### src/rtl/scrambler_par.sv
// scrambler_par: 802.11a x^7+x^4+1 scrambler/descrambler, DATA_W bits per beat.
// Scramble mode loads the LFSR from seed; descramble mode rebuilds the
// transmitter's LFSR state from the first SYNC_BITS received bits.
//
// Handshakes: a beat moves on an interface in the cycle where valid && ready
// are both high at the rising edge; valid never waits on ready, and data/last
// are held stable while valid is high and ready is low.
module scrambler_par #(
   parameter int DATA_W    = 8,
   parameter int SYNC_BITS = 7
) (
   input  logic              clk,
   input  logic              reset,
   input  logic              mode,
   input  logic [6:0]        seed,
   input  logic              start,
   input  logic              in_valid,
   output logic              in_ready,
   input  logic [DATA_W-1:0] in_data,
   input  logic [DATA_W-1:0] in_tail,
   input  logic              in_last,
   output logic              out_valid,
   input  logic              out_ready,
   output logic [DATA_W-1:0] out_data,
   output logic              out_last,
   output logic              seed_err,
   output logic [1:0]        dbg_state
);

   localparam int CNT_W = $clog2(SYNC_BITS + 1);

   localparam logic [1:0] S_IDLE = 2'd0;
   localparam logic [1:0] S_SYNC = 2'd1;
   localparam logic [1:0] S_RUN  = 2'd2;

   logic [1:0]        r_state;
   logic [6:0]        r_lfsr;
   logic [CNT_W-1:0]  r_sync_cnt;
   logic              r_mode;
   logic              r_seed_err;
   logic              r_out_valid;
   logic [DATA_W-1:0] r_out_data;
   logic              r_out_last;

   logic              w_accept;
   logic [6:0]        w_lfsr_nx;
   logic [CNT_W-1:0]  w_cnt_nx;
   logic              w_sync_nx;
   logic              w_fb;
   logic [DATA_W-1:0] w_y;

   assign in_ready  = (r_state != S_IDLE) && !start && (!r_out_valid || out_ready);
   assign w_accept  = in_valid && in_ready;
   assign out_valid = r_out_valid;
   assign out_data  = r_out_data;
   assign out_last  = r_out_last;
   assign seed_err  = r_seed_err;
   assign dbg_state = r_state;

   // Walk the beat bit by bit (bit 0 first), switching from SYNC to RUN rules mid-beat if needed.
   always_comb begin
      w_lfsr_nx = r_lfsr;
      w_cnt_nx  = r_sync_cnt;
      w_sync_nx = (r_state == S_SYNC);
      w_fb      = 1'b0;
      w_y       = '0;
      for (int i = 0; i < DATA_W; i++) begin
         w_fb = w_lfsr_nx[6] ^ w_lfsr_nx[3];
         if (w_sync_nx) begin
            // SERVICE bits are scrambled zeros, so each received bit is the feedback bit.
            w_y[i]    = 1'b0;
            w_lfsr_nx = {w_lfsr_nx[5:0], in_data[i]};
            w_cnt_nx  = w_cnt_nx + CNT_W'(1);
            if (w_cnt_nx == CNT_W'(SYNC_BITS)) begin
               w_sync_nx = 1'b0;
            end
         end else begin
            w_y[i]    = in_data[i] ^ w_fb;
            w_lfsr_nx = {w_lfsr_nx[5:0], w_fb};
         end
         // Tail bits are forced low after scrambling; the LFSR keeps running.
         if (r_mode && in_tail[i]) begin
            w_y[i] = 1'b0;
         end
      end
   end

   // Frame control: start (re)opens a frame, accepted beats advance the LFSR and state.
   always_ff @(posedge clk or negedge reset) begin
      if (!reset) begin
         r_state    <= S_IDLE;
         r_lfsr     <= '0;
         r_sync_cnt <= '0;
         r_mode     <= 1'b0;
         r_seed_err <= 1'b0;
      end else if (start) begin
         r_mode     <= mode;
         r_seed_err <= mode && (seed == 7'd0);
         r_sync_cnt <= '0;
         if (mode) begin
            r_lfsr  <= seed;
            r_state <= S_RUN;
         end else begin
            r_state <= S_SYNC;
         end
      end else if (w_accept) begin
         r_lfsr     <= w_lfsr_nx;
         r_sync_cnt <= w_cnt_nx;
         if (in_last) begin
            r_state <= S_IDLE;
         end else if (w_sync_nx) begin
            r_state <= S_SYNC;
         end else begin
            r_state <= S_RUN;
         end
      end
   end

   // Output register: load on acceptance, release once downstream takes the beat.
   always_ff @(posedge clk or negedge reset) begin
      if (!reset) begin
         r_out_valid <= 1'b0;
         r_out_data  <= '0;
         r_out_last  <= 1'b0;
      end else if (w_accept) begin
         r_out_valid <= 1'b1;
         r_out_data  <= w_y;
         r_out_last  <= in_last;
      end else if (out_ready) begin
         r_out_valid <= 1'b0;
      end
   end

endmodule

### config.mk
export PLATFORM = asap7
export DESIGN_NAME = scrambler_par
export DESIGN_NICKNAME = d
export VERILOG_FILES = /design/src/rtl/scrambler_par.sv
export SDC_FILE = /design/constraint.sdc
export NUM_CORES = 1
export LEC_CHECK = 0
export ABC_AREA = 1
export BUFFER_PORTS_ARGS = -buffer_cell BUFx2_ASAP7_75t_R
export CORE_UTILIZATION = 28
export CORNER = BC
export DETAILED_ROUTE_END_ITERATION = 6
export GPL_TIMING_DRIVEN = 0
export MAX_ROUTING_LAYER = M5
export SYNTH_ARGS = -nofsm -noshare
export SYNTH_HDL_FRONTEND = slang
export SYNTH_SLANG_ARGS = --single-unit
### constraint.sdc
# times in ps, capacitances in fF
create_clock -name clk -period 360 [get_ports clk]
set_clock_uncertainty 15 [all_clocks]
set_input_delay 90 -clock clk [delete_from_list [all_inputs] [get_ports clk]]
set_output_delay 90 -clock clk [all_outputs]
set_load 2 [all_outputs]
### asap7_excerpts/config.mk
# Some lines of asap7/config.mk
# The design's config.mk overrides what is set with ?=.
export DONT_USE_CELLS          = *x1p*_ASAP7* *xp*_ASAP7*
export DONT_USE_CELLS          += SDF* ICG*
export IO_PLACER_H             ?= M4
export IO_PLACER_V             ?= M5
export MIN_ROUTING_LAYER       ?= M2
export MIN_CLK_ROUTING_LAYER   ?= M4
export MAX_ROUTING_LAYER       ?= M7
### asap7_excerpts/tech.lef
# Some lines of asap7/lef/asap7_tech_1x_201209.lef
LAYER M2
  TYPE ROUTING ;
  DIRECTION HORIZONTAL ;
  WIDTH 0.018 ;
  PITCH 0.045 0.036 ;
END M2
LAYER M3
  TYPE ROUTING ;
  DIRECTION VERTICAL ;
  PITCH 0.036 ;
  WIDTH 0.018 ;
END M3
LAYER M4
  TYPE ROUTING ;
  DIRECTION HORIZONTAL ;
  PITCH 0.048 ;
  WIDTH 0.024 ;
END M4
LAYER M5
  TYPE ROUTING ;
  DIRECTION VERTICAL ;
  PITCH 0.048 ;
  WIDTH 0.024 ;
END M5
LAYER M6
  TYPE ROUTING ;
  DIRECTION HORIZONTAL ;
  PITCH 0.064 ;
  WIDTH 0.032 ;
END M6
LAYER M7
  TYPE ROUTING ;
  DIRECTION VERTICAL ;
  PITCH 0.064 ;
  WIDTH 0.032 ;
  TYPE ROUTING ;
  DIRECTION VERTICAL ;
END M7
# Some lines of asap7/lef/asap7sc7p5t_28_R_1x_220121a.lef
SITE asap7sc7p5t
  CLASS CORE ;
  SIZE 0.054 BY 0.270 ;
END asap7sc7p5t
### asap7_excerpts/setRC.tcl
# Some lines of asap7/setRC.tcl
# kohm/um and fF/um, for estimates until the routed wires are extracted.
set_layer_rc -layer M2 -resistance 4.62311E-02 -capacitance 1.84542E-01
set_layer_rc -layer M3 -resistance 3.63251E-02 -capacitance 1.53955E-01
set_layer_rc -layer M4 -resistance 2.03083E-02 -capacitance 1.89434E-01
set_layer_rc -layer M5 -resistance 1.93005E-02 -capacitance 1.71593E-01
set_layer_rc -layer M6 -resistance 1.18619E-02 -capacitance 1.76146E-01
set_layer_rc -layer M7 -resistance 1.25311E-02 -capacitance 1.47030E-01
set_wire_rc -signal -resistance 3.23151E-02 -capacitance 1.73323E-01
set_wire_rc -clock -resistance 5.13971E-02 -capacitance 1.44549E-01
### asap7_excerpts/cells.lib
/* An excerpt, not the whole library; the values are those that the flow read. Cells: for some kinds
   of gate, the type with the most total area after synthesis. It also covers part of the worst
   setup path after layout. Some of that path's arcs have their delay table, in full. Of an arc's
   conditions, only those that set its delay on the path are kept. Further tables are examples, with
   their first few index points only. All files have the units and conditions of the first.
   Everything else is left out. */
/* asap7/lib/NLDM/asap7sc7p5t_AO_RVT_FF_nldm_211120.lib.gz */
library (asap7sc7p5t_AO_RVT_FF_nldm_211120) {
  delay_model : table_lookup;
  capacitive_load_unit (1,ff);
  leakage_power_unit : "1pW";
  time_unit : "1ps";
  voltage_unit : "1V";
  nom_temperature : 0;
  nom_voltage : 0.77;
  operating_conditions (PVT_0P77V_0C) {
    process : 1;
    temperature : 0;
    voltage : 0.77;
  }
  cell (AOI21x1_ASAP7_75t_R) {
    area : 0.11664;
    leakage_power () {
      value : 80.7926;
    }
    pin (Y) {
      direction : output;
      function : "(!A1 * !B) + (!A2 * !B)";
    }
    pin (A1) {
      direction : input;
      capacitance : 1.23979;
    }
    pin (A2) {
      direction : input;
      capacitance : 1.08977;
    }
    pin (B) {
      direction : input;
      capacitance : 1.24162;
    }
  }
}
/* asap7/lib/NLDM/asap7sc7p5t_INVBUF_RVT_FF_nldm_220122.lib.gz */
library (asap7sc7p5t_INVBUF_RVT_FF_nldm_211120) {
  lu_table_template (delay_template_7x7_x1) {
    variable_1 : input_net_transition;
    variable_2 : total_output_net_capacitance;
  }
  cell (INVx1_ASAP7_75t_R) {
    area : 0.04374;
    leakage_power () {
      value : 32.6162;
    }
    pin (Y) {
      direction : output;
      function : "!A";
    }
    pin (A) {
      direction : input;
      capacitance : 0.683716;
    }
  }
  cell (INVx2_ASAP7_75t_R) {
    area : 0.05832;
    pin (Y) {
      direction : output;
      function : "!A";
      timing () {
        related_pin : "A";
        timing_sense : negative_unate;
        timing_type : combinational;
        cell_rise (delay_template_7x7_x1) {
          index_1 ("5, 10, 20, 40, 80, 160, 320");
          index_2 ("1.44, 2.88, 5.76, 11.52, 23.04, 46.08, 92.16");
          values ( \
            "4.89116, 6.83512, 10.7036, 18.2808, 33.4802, 63.7118, 124.294", \
            "6.27745, 8.52927, 12.3304, 19.9639, 35.1223, 65.3697, 125.889", \
            "8.25895, 11.2629, 15.8389, 23.4689, 38.5453, 68.7406, 129.233", \
            "10.978, 14.9511, 21.1601, 30.3434, 45.7047, 75.9444, 136.188", \
            "14.7425, 20.1642, 28.4331, 40.8575, 59.4439, 89.9515, 150.031", \
            "20.3441, 27.3995, 38.5863, 55.3843, 80.322, 117.479, 178.268", \
            "28.7247, 38.2065, 52.6754, 75.2637, 109.333, 159.068, 234.122" \
          );
        }
      }
    }
    pin (A) {
      direction : input;
      capacitance : 1.32045;
    }
  }
}
/* asap7/lib/NLDM/asap7sc7p5t_OA_RVT_FF_nldm_211120.lib.gz */
library (asap7sc7p5t_OA_RVT_FF_nldm_211120) {
  lu_table_template (delay_template_7x7_x1) {
    variable_1 : input_net_transition;
    variable_2 : total_output_net_capacitance;
  }
  power_lut_template (power_template_7x7_x1) {
    variable_1 : input_transition_time;
    variable_2 : total_output_net_capacitance;
  }
  cell (OA21x2_ASAP7_75t_R) {
    area : 0.10206;
    pin (Y) {
      direction : output;
      function : "(A1 * B) + (A2 * B)";
      timing () {
        related_pin : "B";
        timing_sense : positive_unate;
        timing_type : combinational;
        when : "(A1 * !A2)";
        cell_rise (delay_template_7x7_x1) {
          index_1 ("5, 10, 20, 40, 80, 160, 320");
          index_2 ("1.44, 2.88, 5.76, 11.52, 23.04, 46.08, 92.16");
          values ( \
            "16.2206, 18.7715, 23.1502, 31.1067, 46.4611, 76.8978, 137.659", \
            "17.1387, 19.688, 24.067, 32.0298, 47.3849, 77.8255, 138.587", \
            "18.9316, 21.4773, 25.8598, 33.8223, 49.1643, 79.6105, 140.368", \
            "21.713, 24.3251, 28.7729, 36.8195, 52.1936, 82.6403, 143.418", \
            "25.7161, 28.3808, 32.8934, 40.9589, 56.4464, 86.9932, 147.727", \
            "31.0501, 33.8855, 38.5195, 46.6284, 62.1785, 92.6434, 153.608", \
            "37.5161, 40.666, 45.6937, 54.1401, 69.7116, 100.244, 161.192" \
          );
        }
      }
    }
    pin (A1) {
      direction : input;
      capacitance : 0.618357;
    }
    pin (A2) {
      direction : input;
      capacitance : 0.64849;
    }
    pin (B) {
      direction : input;
      capacitance : 0.636321;
    }
  }
  cell (OAI21x1_ASAP7_75t_R) {
    area : 0.11664;
    leakage_power () {
      value : 91.5746;
    }
    pin (Y) {
      direction : output;
      function : "(!A1 * !A2) + (!B)";
      internal_power () {
        related_pin : "B";
        when : "(!A1 * A2)";
        rise_power (power_template_7x7_x1) {
          index_1 ("5, 10");
          index_2 ("0.72, 1.44, 2.88");
          values ( \
            "0.448331, 0.457, 0.469057", \
            "0.437945, 0.443176, 0.454229" \
          );
        }
      }
    }
    pin (A1) {
      direction : input;
      capacitance : 1.23921;
    }
    pin (A2) {
      direction : input;
      capacitance : 1.07892;
    }
    pin (B) {
      direction : input;
      capacitance : 1.37889;
    }
  }
}
/* asap7/lib/NLDM/asap7sc7p5t_SIMPLE_RVT_FF_nldm_211120.lib.gz */
library (asap7sc7p5t_SIMPLE_RVT_FF_nldm_250407) {
  cell (NAND2x1_ASAP7_75t_R) {
    area : 0.08748;
    cell_leakage_power : 73.0228;
    leakage_power () {
      value : 73.0228;
    }
    pin (Y) {
      direction : output;
      function : "(!A) + (!B)";
    }
    pin (A) {
      direction : input;
      capacitance : 1.07898;
    }
    pin (B) {
      direction : input;
      capacitance : 1.08055;
    }
  }
}
/* asap7/lib/NLDM/asap7sc7p5t_SEQ_RVT_FF_nldm_220123.lib */
library (asap7sc7p5t_SEQ_RVT_FF_nldm_220123) {
  power_lut_template (passive_power_template_7x1) {
    variable_1 : input_transition_time;
  }
  cell (DFFASRHQNx1_ASAP7_75t_R) {
    area : 0.37908;
    leakage_power () {
      value : 190.671;
    }
    pin (QN) {
      direction : output;
      function : "IQN";
    }
    pin (CLK) {
      direction : input;
      capacitance : 0.503152;
      internal_power () {
        when : "(!D * !RESETN * !SETN * !QN)";
        rise_power (passive_power_template_7x1) {
          index_1 ("5, 10");
          values ( \
            "0.3345, 0.32966" \
          );
        }
      }
    }
    pin (D) {
      direction : input;
      capacitance : 0.623429;
    }
    pin (RESETN) {
      direction : input;
      capacitance : 0.802909;
    }
    pin (SETN) {
      direction : input;
      capacitance : 1.16446;
    }
    ff (IQN,IQNN) {
      clear : "!SETN";
      clocked_on : "CLK";
      next_state : "!D";
      preset : "!RESETN";
    }
  }
}
; The excerpt's cells in the synthesized netlist
[synth_cells_by_type]
columns = cell_type, count, total_area_um2
row1 = DFFASRHQNx1, 24, 9.098
row2 = OAI21x1, 28, 3.266
row3 = AOI21x1, 24, 2.799
row4 = NAND2x1, 24, 2.100
row5 = INVx1, 32, 1.400
row6 = OA21x2, 5, 0.510
row7 = INVx2, 5, 0.292
row8 = types not in the excerpt (21), 71, 7.611
row9 = all cells, 213, 27.075

; Slew, load and delay along the final worst setup path
; Loads are pin plus wire capacitance. Wire resistance can move a delay away from a plain table lookup.
[layout_path_start]
path_kind = input port to output port
port_arrival_ps = 90.0
[layout_arcs]
columns = cell_type, pins, edges, wire_delay_in_ps, input_slew_ps, load_fF, cell_delay_ps
row1 = BUFx2, A->Y, fall->fall, 0.0, 0.1, 1.98, 12.6
row2 = INVx2, A->Y, fall->rise, 0.1, 8.4, 3.05, 8.0
row3 = OA21x2, B->Y, rise->rise, 0.3, 11.4, 0.80, 16.2
row4 = OA21x2, B->Y, rise->rise, 0.1, 7.0, 2.99, 19.2
row5 = BUFx2, A->Y, rise->rise, 0.1, 13.3, 2.12, 16.3
[layout_capture]
t_arrival_ps = 163.2
required_ps = 255.0
setup_slack_ps = 91.8

==> summary.md <==
| Metric | Value |
|---|---|
| Total power | `about 450 uW` |
| Port Buffers | `43` |
| TritonRoute pass-1 iters | `3` |
| VDD IR-drop max | `roughly 3100 uV` |
| Total CTS buffers | `3` |
| GPL Wtd Cong | `between 0.5 and 0.6` |
| Fin nets | `~310` |
| Kind of critical path | `input port to output port` |
| Post-route ant nets | `0` |
| Critical path startpoint category | `input port` |
| CTS H-Tree Depth | `1` |
| GRT Util Overall | `under 10%` |
| Post-cts resize count | `0` |
| Final Cycle Share | `74.5%` |
| Max Freq | `between 3 and 4 GHz` |
| P&R area growth vs syn | `24.1%` |
| Final core utilization | `35.4%` |
| Register area share after synthesis | `33.6%` |
| CP required | `255 ps` |
| Placed Cells | `roughly 350` |
| Pleak | `15.7 nW` |
| Synth Warn # | `1` |
| Fillers | `519` |
| Cell row count | `36` |
| Rel. slew slack | `between 70 and 80%` |
| Core area | `about 95 sq um` |
| Initial core utilization | `approximately 28%` |
| Die W | `roughly 12 um` |
| Crit path time final | `approximately 270 ps` |
| Crit path max fanout | `4` |
| Avg Cell Area, Syn | `about 0.13 sq um` |
| Vias in the first global route | `1,973` |
| DR DRC count | `0` |
| CTS Hold Bufs | `0` |
| Num Clock Sinks | `24` |
| Synth Register Bits | `24` |
| CTS Buffer Depth | `2` |
| Routed via count | `1,991` |
| Clk slew on worst S/H paths | `about 33 ps` |
| Post-DP HPWL | `about 480 um` |
| Fin cells | `approximately 360` |
| CP Data Arrival Time | `roughly 160 ps` |
| Netlist Area Pre-Place | `27.1 sq um` |
| Vias per cell | `approximately 5.6` |
| Post-synthesis cell type count | `28` |
| Share of layout cells above drive strength 1 | `a little under a third` |
| TritonCTS clock tree | `done` |
| Setup TNS Final | `0 ps` |
| Max-Cap Viols | `0` |
| Worst-skew pair later-pin latency | `~38 ps` |
| Multi-input logic area | `around 16 sq um` |
| Final setup viols | `0` |
| Fin. max-slew vios | `0` |
| Worst Setup End Kind | `output port` |
| Status | `completed` |
| FF+latch area | `roughly 9.1 sq um` |
| HP Class | `flip-flop to flip-flop` |
| Routed WL per cell | `~1.6 um` |
| Largest net degree at the start of global routing | `25` |
| IO Pins | `44` |
| Die area | `around 140 sq um` |
| Die height | `11.8 um` |
| Pwr Density | `approximately 13,000 nW/um^2` |
| # Post-CTS Setup Buffers | `0` |
| Cells after Synth | `213` |
| Worst-Margin Slew | `around 82 ps` |
| Diodes inserted | `0` |
| Final WL | `about 570 um` |
| Global-route wire length before repair | `935 um` |
| Final-report hold violation count | `0` |
| Unrepaired setup endpoints after global routing | `no` |
| DRT iter0 DRCs | `22` |
| Grt ovf | `0` |
| Root buf cell | `BUFx2` |
[stage by stage]
stage,setup slack (ps),cell area [sq um],hold slack [ps]
final,91.8,33.6,24.0
after global routing,89.4,33.6,25.9
after CTS,91.9,33.6,24.3
after detailed placement,92.1,33.3,23.5
after global placement,92.1,33.3,23.3
after floorplan,124,28.1,21.9
[layer usage]
layer	GRT usage, %	wire [um]	up-vias
M7	-	0	-
M6	-	0	0
M5	1.51	25	0
M4	1.86	45	26
M3	10.5	272	76
M2	11.8	227	1081
M1	-	-	808
[sequential cells by signal (all words and copies together) (netlist names)]
name        count
dbg_state       2
seed_err        1
r_sync_cnt      3
out_last        1
out_data        8
r_lfsr          7
out_valid       1
r_mode          1
[critical path: stages]
cell and delay (ps):
BUFx2 13, INVx2 8, OA21x2 16, OA21x2 19, BUFx2 16
[synth_stat cells]
cell / count / area share [%]
INVx1: 32 / 5.2
OAI21x1: 28 / 12
AOI21x1: 24 / 10
DFFASRHQNx1: 24 / 34
NAND2x1: 24 / 7.8
NOR2x1: 14 / 4.5
AO21x1: 11 / 3.6
AND2x2: 7 / 2.3
XOR2x2: 7 / 4.1
INVx2: 5 / 1.1
OA21x2: 5 / 1.9
AND3x1: 4 / 1.3
BUFx2: 4 / 1.1
AO22x1: 3 / 1.5
NAND2x2: 3 / 1.6
OAI22x1: 3 / 1.6
NAND3x1: 2 / 1.2
OR3x1: 2 / 0.65
XNOR2x2: 2 / 1.2
AO221x1: 1 / 0.54
AO22x2: 1 / 0.54
BUFx3: 1 / 0.32
INVx4: 1 / 0.32
NOR2x2: 1 / 0.54
OR2x2: 1 / 0.32
OR4x1: 1 / 0.38
OR5x1: 1 / 0.43
TIEHIx1: 1 / 0.16
[layout by cell type, fill, tap and decap left out, types with 2 or more instances in the layout]
master / Yosys / layout
INVx2: 5 / 5
INVx1: 32 / 32
AND2x2: 7 / 7
OAI22x1: 3 / 3
NAND3x1: 2 / 2
AND3x1: 4 / 4
AOI21x1: 24 / 24
OA21x2: 5 / 5
XNOR2x2: 2 / 2
OAI21x1: 28 / 28
AO22x1: 3 / 3
NAND2x2: 3 / 3
OR3x1: 2 / 2
XOR2x2: 7 / 7
DFFASRHQNx1: 24 / 24
AO21x1: 11 / 11
NAND2x1: 24 / 24
NOR2x1: 14 / 14
TIEHIx1: 1 / 24
BUFx2: 4 / 50
[area by class of cell]
class	instances	share of cell area [%]
multi-input combinational	145	46.9
sequential	24	27.1
timing repair buffer	43	9.33
tap	72	6.25
inverter	38	5.29
tie	24	3.12
buffer	5	1.13
clock buffer	3	0.651
clock inverter	1	0.217
[where the power goes]
part / internal [mW] / switching [mW] / leakage [nW] / total (mW)
logic: 0.116 / 0.151 / 12.8 / 0.267
registers: 0.118 / 0.0180 / 2.69 / 0.136
clock network: 0.0131 / 0.0333 / 0.179 / 0.0464
total: 0.246 / 0.203 / 15.7 / 0.449
[final timing paths]
check,endpoint,from,slack (ps),cells past startpoint
min in group asynchronous,out_valid,reset,44,1
hold reg to reg,seed_err,seed_err,24,1
setup reg to reg,r_lfsr[0],r_sync_cnt[2],128,9
hold / removal,seed_err,seed_err,24,1
setup / recovery,in_ready,start,92,5
max in group asynchronous,r_sync_cnt[1],reset,267,1
[cells by family after synthesis]
group / count (synthesis) / share of synthesized area (%)
AOI/OAI and AO/OA: 76 / 32.0
DFF: 24 / 33.6
other: 1 / 0.162
and+or+nand+nor: 60 / 20.9
xor gates and xnor gates: 9 / 5.33
buffers and inverters: 43 / 7.97
No activity file was read; power rests on OpenSTA's default activity.
